**src/rtl/blake_ctrl_pkg.sv**
```systemverilog
// Shared definitions for the BLAKE round sequencer.
// Contents: 2-bit state encodings, default step/round constants, and a
// clog2 helper that sizes the step-within-round index.
package blake_ctrl_pkg;

  localparam logic [1:0] ST_IDLE     = 2'd0;
  localparam logic [1:0] ST_WAIT_BLK = 2'd1;
  localparam logic [1:0] ST_ROUND    = 2'd2;
  localparam logic [1:0] ST_FIN      = 2'd3;

  localparam int unsigned BLAKE512_STEPS = 128;
  localparam int unsigned BLAKE_SPR      = 8;

  function automatic int unsigned clog2(input int unsigned value);
    int unsigned res;
    res = 0;
    for (int unsigned i = 0; i < 32; i++) begin
      if ((64'd1 << i) < 64'(value)) res = i + 1;
    end
    return res;
  endfunction

endpackage

```
**src/rtl/blake_step_counter.sv**
```systemverilog
// Step counter for the BLAKE round sequencer.
// Ports:
//   clk, rstb  : clock, asynchronous active-low reset
//   clr        : synchronous clear to 0 (highest priority)
//   load       : load the finalise value NUM_STEPS-1
//   en         : increment by one
//   count      : current step count
//   tc         : count has reached the last round step (NUM_STEPS-2)
module blake_step_counter #(
  parameter int unsigned CNT_W     = 7,
  parameter int unsigned NUM_STEPS = 128
) (
  input  logic             clk,
  input  logic             rstb,
  input  logic             clr,
  input  logic             load,
  input  logic             en,
  output logic [CNT_W-1:0] count,
  output logic             tc
);

  localparam logic [CNT_W-1:0] TC_VAL  = CNT_W'(NUM_STEPS - 2);
  localparam logic [CNT_W-1:0] FIN_VAL = CNT_W'(NUM_STEPS - 1);

  always_ff @(posedge clk or negedge rstb) begin
    if (!rstb)      count <= '0;
    else if (clr)   count <= '0;
    else if (load)  count <= FIN_VAL;
    else if (en)    count <= count + CNT_W'(1);
  end

  assign tc = (count >= TC_VAL);

endmodule

```
**src/rtl/blake_round_ctrl.sv**
```systemverilog
// Moore-style round sequencer for the BLAKE compression core.
// Sequences V init, NUM_STEPS-1 round steps and a finalise step per message
// block, over nblk blocks delivered through a blk_valid/blk_ready handshake.
// Ports:
//   clk, rstb     : clock, asynchronous active-low reset
//   start, nblk   : start request (IDLE only) and block count (0 means 1)
//   blk_valid     : next message block available (WAIT_BLK only)
//   stall         : freeze stepping in ROUND
//   abort         : (BLAKE_CTRL_ABORT_EN only) return to IDLE immediately
//   blk_ready, init_round, round_ing, step_en, ctrl_finalize : phase strobes
//   counter_idx, round_idx, step_idx, blk_idx : step and block indices
//   busy, done    : not-idle flag, last-block finalise pulse
// Optional feature macro: BLAKE_CTRL_ABORT_EN adds the abort input.
module blake_round_ctrl
  import blake_ctrl_pkg::*;
#(
  parameter int unsigned CNT_W           = 7,
  parameter int unsigned NUM_STEPS       = BLAKE512_STEPS,
  parameter int unsigned STEPS_PER_ROUND = BLAKE_SPR,
  parameter int unsigned BLK_W           = 8,
  localparam int unsigned SPR_W          = clog2(STEPS_PER_ROUND)
) (
  input  logic                   clk,
  input  logic                   rstb,
  input  logic                   start,
  input  logic [BLK_W-1:0]       nblk,
  input  logic                   blk_valid,
  input  logic                   stall,
`ifdef BLAKE_CTRL_ABORT_EN
  input  logic                   abort,
`endif
  output logic                   blk_ready,
  output logic                   init_round,
  output logic                   round_ing,
  output logic                   step_en,
  output logic                   ctrl_finalize,
  output logic [CNT_W-1:0]       counter_idx,
  output logic [CNT_W-SPR_W-1:0] round_idx,
  output logic [SPR_W-1:0]       step_idx,
  output logic [BLK_W-1:0]       blk_idx,
  output logic                   busy,
  output logic                   done
);

  logic [1:0]       state, state_n;
  logic [BLK_W-1:0] nblk_q, nblk_n;
  logic [BLK_W-1:0] blk_n;
  logic             cnt_clr, cnt_load, cnt_en, cnt_tc;
  logic             last_blk;
  logic             abort_hit;

`ifdef BLAKE_CTRL_ABORT_EN
  assign abort_hit = abort && (state != ST_IDLE);
`else
  assign abort_hit = 1'b0;
`endif

  // nblk is stored already normalised (0 -> 1), so this compare cannot underflow
  // once a message is in flight.
  assign last_blk = (blk_idx == nblk_q - BLK_W'(1));

  always_comb begin
    state_n  = state;
    nblk_n   = nblk_q;
    blk_n    = blk_idx;
    cnt_clr  = 1'b0;
    cnt_load = 1'b0;
    cnt_en   = 1'b0;
    case (state)
      ST_IDLE: begin
        if (start) begin
          nblk_n  = (nblk == '0) ? BLK_W'(1) : nblk;
          blk_n   = '0;
          state_n = ST_WAIT_BLK;
        end
      end
      ST_WAIT_BLK: begin
        if (blk_valid) begin
          cnt_clr = 1'b1;
          state_n = ST_ROUND;
        end
      end
      ST_ROUND: begin
        if (!stall) begin
          if (cnt_tc) begin
            cnt_load = 1'b1;
            state_n  = ST_FIN;
          end else begin
            cnt_en = 1'b1;
          end
        end
      end
      ST_FIN: begin
        cnt_clr = 1'b1;
        if (last_blk) begin
          state_n = ST_IDLE;
        end else begin
          blk_n   = blk_idx + BLK_W'(1);
          state_n = ST_WAIT_BLK;
        end
      end
      default: begin
        state_n = ST_IDLE;
        cnt_clr = 1'b1;
      end
    endcase
    if (abort_hit) begin
      state_n  = ST_IDLE;
      blk_n    = '0;
      cnt_clr  = 1'b1;
      cnt_load = 1'b0;
      cnt_en   = 1'b0;
    end
  end

  always_ff @(posedge clk or negedge rstb) begin
    if (!rstb) begin
      state   <= ST_IDLE;
      nblk_q  <= '0;
      blk_idx <= '0;
    end else begin
      state   <= state_n;
      nblk_q  <= nblk_n;
      blk_idx <= blk_n;
    end
  end

  blake_step_counter #(
    .CNT_W     (CNT_W),
    .NUM_STEPS (NUM_STEPS)
  ) u_cnt (
    .clk   (clk),
    .rstb  (rstb),
    .clr   (cnt_clr),
    .load  (cnt_load),
    .en    (cnt_en),
    .count (counter_idx),
    .tc    (cnt_tc)
  );

  assign init_round    = (state == ST_WAIT_BLK) && blk_valid && !abort_hit;
  assign blk_ready     = init_round;
  assign round_ing     = (state == ST_ROUND);
  assign step_en       = round_ing && !stall;
  assign ctrl_finalize = (state == ST_FIN);
  assign done          = (state == ST_FIN) && last_blk && !abort_hit;
  assign busy          = (state != ST_IDLE);
  assign round_idx     = counter_idx[CNT_W-1:SPR_W];
  assign step_idx      = counter_idx[SPR_W-1:0];

endmodule

```
**config.mk**
```make
export PLATFORM = ihp-sg13g2
export DESIGN_NAME = blake_round_ctrl
export DESIGN_NICKNAME = d
export VERILOG_FILES = /design/src/rtl/blake_ctrl_pkg.sv /design/src/rtl/blake_step_counter.sv /design/src/rtl/blake_round_ctrl.sv
export SDC_FILE = /design/constraint.sdc
export NUM_CORES = 1
export LEC_CHECK = 0
export BUFFER_PORTS_ARGS = -buffer_cell sg13g2_buf_2
export CORE_MARGIN = 20
export CORE_UTILIZATION = 30
export DETAILED_ROUTE_END_ITERATION = 8
export MAX_ROUTING_LAYER = Metal4
export PLACE_DENSITY = 0.6
export SLEW_MARGIN = 20
export SYNTH_ARGS = -nofsm -noshare
export SYNTH_HDL_FRONTEND = slang
export SYNTH_SLANG_ARGS = --single-unit
export TNS_END_PERCENT = 100
```
**constraint.sdc**
```tcl
create_clock -name clk -period 1.7 [get_ports clk]
set_clock_uncertainty 0.1 [all_clocks]
set_input_delay 0.085 -clock clk [delete_from_list [all_inputs] [get_ports clk]]
set_output_delay 0.085 -clock clk [all_outputs]
set_load 0.01 [all_outputs]
```
[Yosys cells after proc, flatten, opt, wreduce, memory -nomap -nowiden]
Cells that the tools add are included.
Word-level totals
  output and inout bits: 29
  flip-flop bits (word level): 25
  word-level logic and storage cells: 50
Cells by class
  eq/ne operators: 9
  $add $sub $neg: 3
  mux-type cells: 21
  reduce and logical (&&, ||, !) cells: 12
  magnitude comparators: 1
Operator list (number)
  two-way mux 8 bit: 3
  two-way mux 7 bit: 3
  case mux 8 bit (2 select lines): 1
  adder 8 x 1 -> 8 bit, second input constant: 1
  equality test 8 bit: 1
  logical NOT 8 bit: 1
  two-way mux 1 bit: 8
  two-way mux 2 bit: 4
  inequality test 2 bit, second input constant: 4
  case mux 2 bit (4 select lines): 1
  subtractor 8 x 1 -> 8 bit, second input constant: 1
  adder 7 x 1 -> 7 bit, second input constant: 1
  greater-or-equal comparator 7 bit, second input constant: 1
  equality test 2 bit, second input constant: 2
  AND reduction 4 bit: 1
  nonzero test 2 bit: 2
  logical AND 1 bit: 3
  AND reduction 3 bit: 1
  nonzero test 3 bit: 1
  equality test 2 x 1 -> 1 bit, second input constant: 1
  logical NOT 2 bit: 1
  inequality test 2 x 1 -> 1 bit, second input constant: 1
  case mux 1 bit (2 select lines): 1
  AND reduction 2 bit: 1
  logical NOT 1 bit: 1

[Longest topological paths before layout]
Gate-level depths: netlist (run 1).
  word-level depth: 7
  depth in mapped cells: 7
  mapped depth without buffers: 6

[Cells and area by module]
From an unflattened synthesis (run 1), not the netlist that was laid out.
Unflattened totals
  cell total of the unflattened synthesis: 167
  area, all modules: 2781.5 µm²
Modules (own cells, without submodules)
  blake_round_ctrl: area each 2139.2 µm², cells an instance 133, times used 1
  blake_step_counter: area each 642.3 µm², cells an instance 34, times used 1

[Least setup slack after synthesis (run 1)]
No wires, ideal clock.
  kind: reg-to-reg
  from: register nblk_q[1]
  to: register blk_idx[2]
  stages on the path, launching flop included: 8
  slack: 0.296 ns
  data arrival time: 1.182 ns
  cell sequence: dfrbpq_1 -> nor4_2 -> xnor2_1 -> a221oi_1 -> or3_1 -> buf_4 -> o21ai_1 -> mux2_1
Between the ends
  longest elaborated chain between the ends: 4
Ends and longest elaborated chain
  from (decl): RTL line blake_round_ctrl.sv:46  | logic [BLK_W-1:0] nblk_q, nblk_n;
  from (signal assigned): RTL line blake_round_ctrl.sv:123  | nblk_q <= nblk_n;
  subtractor 8 x 1 -> 8 bit: RTL line blake_round_ctrl.sv:60  | assign last_blk = (blk_idx == nblk_q - BLK_W'(1));
  equality test 8 bit: RTL line blake_round_ctrl.sv:60
  inequality test 2 bit (no line)
  AND reduction 3 bit (no line)
  to (signal assigned): RTL line blake_round_ctrl.sv:124  | blk_idx <= blk_n;
  to (decl): RTL line blake_round_ctrl.sv:40  | output logic [BLK_W-1:0] blk_idx,
Every way passes these cells.
A chain may end at the register's enable or synchronous reset.

[Worst setup path in the final report (run 1)]
  from: register nblk_q[1]
  to: output done
Between the ends
  longest elaborated chain between the ends: 3
Ends and longest elaborated chain
  subtractor 8 x 1 -> 8 bit: RTL line blake_round_ctrl.sv:60
  equality test 8 bit: RTL line blake_round_ctrl.sv:60
  logical AND 1 bit: RTL line blake_round_ctrl.sv:146  | assign done = (state == ST_FIN) && last_blk && !abort_hit;
  to (decl): RTL line blake_round_ctrl.sv:42  | output logic done
Every way passes these cells.

==> impl_metrics.json, run 1 <==
{
  "critical_path.slowest_cell": "or4_1",
  "outcome": "completed",
  "gr-total-overflow": 0,
  "crit_buf_inv": 1,
  "setup_violations": 0,
  "gp_congestion": 0.665,
  "ys_ff_latch": 25,
  "nNetsFinal": 264,
  "max_freq_ghz": 0.636,
  "clock-root-buffer": "buf_4",
  "ir_drop_uv": 6030,
  "synth_largest_area_cell": "dfrbpq_1",
  "rsz0062_at_grt": "no",
  "drive_gt1_share_pct": 19.0,
  "tightest_slew_ns": 0.342,
  "portBuffers": 41,
  "vias_per_cell": 5.93,
  "critPathMaxStageDelay_ns": 0.23,
  "start_util_pct": 31.2,
  "vias": 1494,
  "period_minus_slack_ns": 1.57,
  "cp.arrival_ns": 1.39,
  "synth_nets": 206,
  "syn_area_sq_um": 2870,
  "synthToLayoutAreaGrowth_pct": 21.4,
  "numCtsBuffers": 5,
  "antenna_found_initial": 0,
  "worstPathRequired_ns": 1.51,
  "synth_seq_area_share_pct": 42.6,
  "grt_pass1_vias": 1503,
  "die_x_microns": 138,
  "critPathMaxFanout": 5,
  "most-common-layout-cells": "buf_2 (41), dfrbpq_1 (25), o21ai_1 (24)",
  "slew_headroom_pct": 86.4,
  "firstDrtPassIters": 4,
  "path_clk_slew_ns": 0.05,
  "drt_iter0_markers": 56,
  "pre_cts_slack_ns": 0.112,
  "tritoncts": "done",
  "core-area_sq_um": 9210,
  "whs_ns": 0.0890,
  "detail-route-antenna-nets": 0,
  "clock_path_buffers": 2,
  "yosys.area.top_type_share_pct": 42.6,
  "fin_util_pct": 37.9,
  "cts-htree-levels": 2,
  "maxCapViolCount": 0,
  "start_kind": "flip-flop",
  "post-dp-hpwl_microns": 4780,
  "yosysWarnings": 1,
  "synth_area_per_cell_sq_um": 14.9,
  "slew_viol_final": 0,
  "path_delay_family": "simple AND/OR/NAND/NOR gates",
  "die_h_microns": 138,
  "num_io_pins": 42,
  "hold_path.class": "in2reg",
  "die_area_sq_um": 19000,
  "antennaDiodeCount": 0,
  "grt_pass1_wl_microns": 9500,
  "p_leak_nw": 366,
  "synthCells": 193,
  "layout_commonest_cell": "buf_2",
  "worstPathCellList": "or4_1 > nor4_1 > a221oi_1 > or3_1 > nor2_2 > and2_1 > buf_2",
  "clkSinkCount": 25,
  "hold_viol": 0,
  "grt_max_degree": 9,
  "wl_microns": 6230,
  "setup_ws_ns": 0.128,
  "tns_ns": 0,
  "drc_errors": 0,
  "grt_usage_pct": 6.12,
  "tap_cells": 0,
  "routedWlPerCell_microns": 24.7,
  "end_kind": "primary output",
  "insertion_delay_ns": 0.20,
  "crit_type": "reg2out",
  "ys_types": 28,
  "p_per_area_nw_per_um2": 580,
  "synth_area_leaders": "dfrbpq_1 (43%), mux2_1 (8.2%), o21ai_1 (7.6%), nor2_1 (5.1%), a21oi_1 (3.8%)",
  "fin_crit_sh_pct": 92.5,
  "drv_fanout": 0,
  "rows": 25
}
per-layer routing:
| layer | wire length (microns) | vias to the layer above | GRT usage (%) | part of all wire (%) |
|---|---|---|---|---|
| Metal5 | 0 | - | - | 0 |
| Metal3 | 2800 | 22 | 7.08 | 45 |
| Metal2 | 3380 | 672 | 11.0 | 54 |
| Metal4 | 53 | 0 | 0 | 0.85 |
| Metal1 | - | 800 | - | - |
cells in the mapped netlist (all sizes together):
master  count
dfrbpq     25
o21ai      24
nor2       20
inv        15
buf        14
mux2       13
a21oi      12
nor2b       9
nor3        8
and2        7
nand2       5
nand3b      5
nor4        5
nand2b      4
nand3       4
nand4       4
xnor2       4
a22oi       3
or4         3
and3        2
or2         2
or3         2
a21o        1
a221oi      1
xor2        1
timing repair:
| item | CTS | global route |
|---|---|---|
| setup buffers | 0 | 1 |
| resized for setup | 0 | 1 |
| endpoints found under the setup margin | 0 | 1 |
| hold buffers | 10 | 0 |
| endpoints found under the hold margin | 12 | 0 |
cell families after synthesis:
family                 share of synthesized area, %
XOR/XNOR                                       2.53
multiplexers                                   8.21
buffers and inverters                          6.82
flip-flops                                     42.6
AO/OA/AOI/OAI                                  13.5
AND/OR/NAND/NOR                                26.3
layout make-up:
cell class                 count  area (sq um)
fill                         634          5720
multi-input combinational    139          1460
sequential                    25          1220
timing repair buffer          65           637
inverter                      15          81.6
clock buffer                   5          72.6
clock inverter                 3          16.3
worst paths after layout:
path                       depth (start not counted)                          to  slack [ns]             startpoint
max reg2reg                                        7      blk_idx[5]$_DFFE_PN0P_        0.15  nblk_q[1]$_DFFE_PN0P_
min                                                4      blk_idx[0]$_DFFE_PN0P_        0.09                  start
max in group asynchronous                          4  u_cnt.count[6]$_DFFE_PN0P_        0.72                   rstb
max                                                7                        done        0.13  nblk_q[1]$_DFFE_PN0P_
min reg2reg                                        1       nblk_q[7]$_DFFE_PN0P_        0.24  nblk_q[7]$_DFFE_PN0P_
min in group asynchronous                          2       nblk_q[3]$_DFFE_PN0P_        0.36                   rstb
through the flow:
step	total power [mW]	instances	area [sq um]
6_report	2.02	252	3490
2_1_floorplan	1.57	193	2870
3_3_place_gp	1.76	233	3220
4_1_cts	2.04	251	3480
3_5_place_dp	1.77	233	3220
5_1_grt	2.13	252	3490
registers in the layout (all words and copies together), names as in the netlist:
signal,count
blk_idx,8
nblk_q,8
state,2
u_cnt.count,7
where the power goes:
| part | total (mW) | switching [mW] | internal, mW |
|---|---|---|---|
| combinational | 0.651 | 0.327 | 0.325 |
| sequential | 1.12 | 0.125 | 0.997 |
| clock | 0.248 | 0.133 | 0.114 |
tightest hold or removal path, cell delays in order:
cell and delay [ns]:
buf_2 0.06, nand2b_1 0.05, o21ai_1 0.06, o21ai_1 0.08
(Power assumes the default switching activity.)
==> inputs of run 2 (changes only) <==
CORE_ASPECT_RATIO = 0.75   (was not set)
GPL_TIMING_DRIVEN = 0   (was not set)
==> run 2 against run 1 <==
Effect of this change: via count is 7.8% higher; setup slack worse by 0.078 ns; worst hold slack worse by 0.080 ns; clock-buffer cell count stayed put; sequential cell count stayed put; critical path depth is 1 higher; core utilization is 3.8 points higher; register-to-register slack worse by 0.10 ns; sequential share of layout area is 2.1 points lower.
==> impl_metrics.json, run 2 (synthesized netlist as in run 1, its figures left out) <==
{
  "start_util_pct": 32.1,
  "setup_violations": 0,
  "wl_microns": 6890,
  "largestRegisters": "blk_idx (8), nblk_q (8), u_cnt.count (7)",
  "start_kind": "flip-flop",
  "hold_path.class": "in2reg",
  "critPathMaxStageDelay_ns": 0.25,
  "num_io_pins": 42,
  "seq_area_sq_um": 1230,
  "cts-htree-levels": 2,
  "layout_commonest_cell": "buf_2",
  "vias_per_cell": 5.79,
  "tritoncts": "done",
  "antenna_found_initial": 0,
  "gp_congestion": 0.630,
  "crit_buf_inv": 2,
  "multi_input_area_sq_um": 1480,
  "tightest_slew_ns": 0.303,
  "p_per_area_nw_per_um2": 578,
  "firstDrtPassIters": 4,
  "vias": 1611,
  "grt_pass1_vias": 1687,
  "grt_max_degree": 9,
  "insertion_delay_ns": 0.20,
  "drive_gt1_share_pct": 23.0,
  "p_leak_nw": 341,
  "gr-total-overflow": 0,
  "fin_util_pct": 41.7,
  "synthToLayoutAreaGrowth_pct": 30.0,
  "nNetsFinal": 290,
  "maxCapViolCount": 0,
  "post-dp-hpwl_microns": 5180,
  "drt_iter0_markers": 59,
  "path_delay_family": "simple AND/OR/NAND/NOR gates",
  "nFillCells": 581,
  "die_area_sq_um": 19100,
  "critical_path.slowest_cell": "or4_1",
  "clock_path_buffers": 2,
  "detail-route-antenna-nets": 0,
  "whs_path_depth": 3,
  "die_h_microns": 125,
  "clock-root-buffer": "buf_4",
  "pre_cts_slack_ns": 0.0111,
  "hold_viol": 0,
  "core-area_sq_um": 8950,
  "rows": 21,
  "wl_metal3_microns": 3200,
  "slew_headroom_pct": 87.9,
  "layout.cells.non_filler": 278,
  "grt_usage_pct": 6.92,
  "wl_metal4_microns": 57,
  "tns_ns": 0,
  "grt_pass1_wl_microns": 10800,
  "drv_fanout": 0,
  "max_freq_ghz": 0.606,
  "setup_ws_ns": 0.0504,
  "wl_metal2_microns": 3640,
  "cp.arrival_ns": 1.64,
  "clkSinkCount": 25,
  "antennaDiodeCount": 0,
  "worstPathCellList": "or4_1 > nor4_2 > a221oi_1 > or3_1 > buf_8 > buf_2 > o21ai_1 > mux2_1",
  "dp.cells": 246,
  "cp_num_cells": 8,
  "die_x_microns": 153,
  "critPathMaxFanout": 7,
  "routedWlPerCell_microns": 24.8,
  "fin_crit_sh_pct": 97.0,
  "worstPathRequired_ns": 1.69,
  "crit_type": "reg2reg",
  "period_minus_slack_ns": 1.65,
  "outcome": "completed",
  "portBuffers": 41,
  "numCtsBuffers": 5,
  "slew_viol_final": 0,
  "ir_drop_uv": 5420,
  "rsz0062_at_grt": "yes",
  "end_kind": "flip-flop",
  "drc_errors": 0,
  "r2r_cells": 8,
  "tap_cells": 0,
  "path_clk_slew_ns": 0.05,
  "most-common-layout-cells": "buf_2 (46), buf_1 (35), o21ai_1 (24)"
}
## run 2: cell types whose count changed in the layout (fill, tap and decap cells not counted), sizes merged
cell / previous run / this run
buf: 60 / 88
dlygate4sd3: 10 / 8
## run 2: worst register-to-register path, delay by kind of cell (launching register included)
kind,cells,stage delay (ns)
AND/OR/NAND/NOR,3,0.63
AO/OA/AOI/OAI,2,0.22
flip-flops,1,0.21
buffers and inverters,2,0.19
multiplexers,1,0.18
## run 2: worst paths after layout
check | start | end | slack (ns)
hold reg to reg | nblk_q[7]$_DFFE_PN0P_ | nblk_q[7]$_DFFE_PN0P_ | 0.24
setup / recovery | nblk_q[3]$_DFFE_PN0P_ | blk_idx[2]$_DFFE_PN0P_ | 0.05
max in group asynchronous | rstb | nblk_q[2]$_DFFE_PN0P_ | 1.06
setup reg to reg | nblk_q[3]$_DFFE_PN0P_ | blk_idx[2]$_DFFE_PN0P_ | 0.05
min in group asynchronous | rstb | nblk_q[4]$_DFFE_PN0P_ | 0.28
hold / removal | nblk[0] | nblk_q[0]$_DFFE_PN0P_ | 0.008
## run 2: timing repair
action | in CTS | in global routing
pin swaps | 3 | 8
hold buffers | 8 | 0
gates resized for setup | 8 | 8
endpoints found under the hold margin | 8 | 0
setup buffers | 10 | 7
endpoints found under the setup margin | 2 | 4
## run 2: cell type report
| class | instances | area share, % |
|---|---|---|
| buffer | 13 | 2.67 |
| clock inverter | 3 | 0.437 |
| timing repair buffer | 78 | 20.1 |
| multi-input combinational | 139 | 39.7 |
| sequential | 25 | 33.0 |
| inverter | 15 | 2.24 |
| clock buffer | 5 | 1.94 |
## run 2: where the power goes
| group | switching, mW | internal (mW) |
|---|---|---|
| logic | 0.388 | 0.405 |
| registers | 0.111 | 1.01 |
| clock network | 0.136 | 0.114 |
## run 2: metal layers
metal   part of all wire [%]  vias to the layer above  GRT usage [%]
Metal5                     0                        -              -
Metal2                    53                      738           11.7
Metal3                    46                       21           8.55
Metal4                  0.83                        0              0
Metal1                     -                      852              -
## run 2: through the flow
step                hold WS, ns  area, sq um  power, mW
floorplan                0.0820         2870       1.57
global placement          0.186         3240       1.77
detailed placement        0.188         3330       1.81
CTS                     0.00273         3650       2.11
global route             0.0112         3730       2.28
finish                  0.00848         3730       2.16
==> inputs of run 3 (changes only) <==
BUFFER_PORTS_ARGS = not set   (was -buffer_cell sg13g2_buf_2)
CORE_MARGIN = not set   (was 20)
DONT_BUFFER_PORTS = 1   (was not set)
PLACE_DENSITY = 0.55   (was 0.6)
==> run 3 against run 2 <==
Effect of this change: largest power group unchanged; sequential cell count stayed put; register-to-register slack better by 0.08 ns; sequential power hardly changed; highest routed layer unchanged; total power fell by 4.9%; wire length shrank 9.9%; critical path depth unchanged; clock power fell by 2%; critical endpoint is now done.
==> impl_metrics.json, run 3 (synthesized netlist as in run 1, its figures left out) <==
{
  "antennaDiodeCount": 0,
  "insertion_delay_ns": 0.19,
  "antenna_found_initial": 0,
  "placed_area_sq_um": 2920,
  "gr-total-overflow": 0,
  "rows": 22,
  "nFillCells": 598,
  "synthToLayoutAreaGrowth_pct": 15.4,
  "largestRegisters": "blk_idx (8), nblk_q (8), u_cnt.count (7)",
  "maxCapViolCount": 0,
  "grt_usage_pct": 6.59,
  "die_x_microns": 148,
  "drv_fanout": 0,
  "vias": 1413,
  "detail-route-antenna-nets": 0,
  "post-dp-hpwl_microns": 4600,
  "drc_errors": 0,
  "grt_pass1_vias": 1450,
  "crit_type": "reg2out",
  "clock-root-buffer": "buf_4",
  "r2r_slack_ns": 0.13,
  "multi_input_area_sq_um": 1460,
  "rsz0062_at_grt": "no",
  "hold_viol": 0,
  "max_freq_ghz": 0.629,
  "worstPathRequired_ns": 1.51,
  "routedWlPerCell_microns": 27.1,
  "p_per_area_nw_per_um2": 620,
  "numCtsBuffers": 5,
  "whs_ns": 0.00942,
  "gp_congestion": 0.611,
  "vias_per_cell": 6.17,
  "outcome": "completed",
  "ir_drop_uv": 5310,
  "slew_viol_final": 0,
  "wl_microns": 6210,
  "setup_violations": 0,
  "core-area_sq_um": 9340,
  "slew_headroom_pct": 88.7,
  "tap_cells": 0,
  "drt_iter0_markers": 62,
  "grt_pass1_wl_microns": 9460,
  "cp.arrival_ns": 1.40,
  "cts-htree-levels": 2,
  "start_kind": "flip-flop",
  "tritoncts": "done",
  "period_minus_slack_ns": 1.59,
  "die_h_microns": 120,
  "drive_gt1_share_pct": 10.0,
  "critPathMaxFanout": 8,
  "fin_area_sq_um": 3310,
  "firstDrtPassIters": 4,
  "hold_path.class": "in2reg",
  "clock_path_buffers": 2,
  "die_area_sq_um": 17700,
  "tightest_slew_ns": 0.282,
  "grt_max_degree": 26,
  "nNetsFinal": 241,
  "path_clk_slew_ns": 0.05,
  "clkSinkCount": 25,
  "seq_area_sq_um": 1230,
  "p_leak_nw": 394,
  "fin_crit_sh_pct": 93.5,
  "num_io_pins": 42,
  "start_util_pct": 30.7,
  "portBuffers": 0,
  "finalPower_mw": 2.05,
  "layout_commonest_cell": "o21ai_1",
  "end_kind": "primary output",
  "most-common-layout-cells": "o21ai_1 (24), buf_1 (22), dfrbpq_1 (21)"
}
## run 3: cell count changes in the layout (fill, tap and decap cells not counted), sizes merged
cell	before	now
dlygate4sd3	8	11
buf	88	36
## run 3: what timing repair did
item	4_1_cts	5_1_grt
endpoints found under the setup margin	3	13
resized for setup	5	11
pin swaps	1	4
hold buffers	11	0
setup buffers	2	4
hold endpoints to repair	34	0
## run 3: layer usage
metal   vias up  wire length [microns]  track usage [%]
Metal2      637                   3140             11.1
Metal5        -                      0                -
Metal1      755                      -                -
Metal4        0                     60                0
Metal3       21                   3010             8.16
## run 3: worst paths after layout
path                                        from                         end  depth (start not counted)
setup / recovery           nblk_q[0]$_DFFE_PN0P_                        done                          8
hold / removal                             stall  u_cnt.count[4]$_DFFE_PN0P_                          2
setup reg to reg            state[0]$_DFFE_PN0P_       nblk_q[5]$_DFFE_PN0P_                          8
hold reg to reg            nblk_q[7]$_DFFE_PN0P_       nblk_q[7]$_DFFE_PN0P_                          1
max in group asynchronous                   rstb  u_cnt.count[0]$_DFFE_PN0P_                          3
min in group asynchronous                   rstb      blk_idx[4]$_DFFE_PN0P_                          2
## run 3: per-stage QoR
step / utilization (%) / TNS [ns] / setup slack [ns] / instances
floorplan: - / 0 / 0.296 / 193
global placement: 30.7 / 0 / 0.151 / 193
detailed placement: 31.3 / -0.0128 / -0.0128 / 200
CTS: 34.4 / 0 / 0.00470 / 221
global route: 35.5 / 0 / 0.00283 / 229
finish: 35.5 / 0 / 0.111 / 229
## run 3: layout make-up
cell class / count / share of cell area, %
timing repair buffer: 28 / 10.0
clock buffer: 5 / 2.19
clock inverter: 3 / 0.493
buffer: 14 / 3.45
sequential: 25 / 37.2
inverter: 15 / 2.46
multi-input combinational: 139 / 44.2
## run 3: worst max-delay path: stages (launching register included)
cell and delay (ns):
dfrbpq_2 0.22, or4_1 0.22, nor4_1 0.15, a221oi_1 0.08, or3_1 0.17, buf_4 0.08
buf_8 0.08, nor2_2 0.07, and2_2 0.13
## run 3: power by group
part	internal [mW]	total, mW	switching, mW
registers	1.01	1.13	0.122
clock network	0.114	0.247	0.132
logic	0.335	0.679	0.343
total	1.46	2.05	0.598
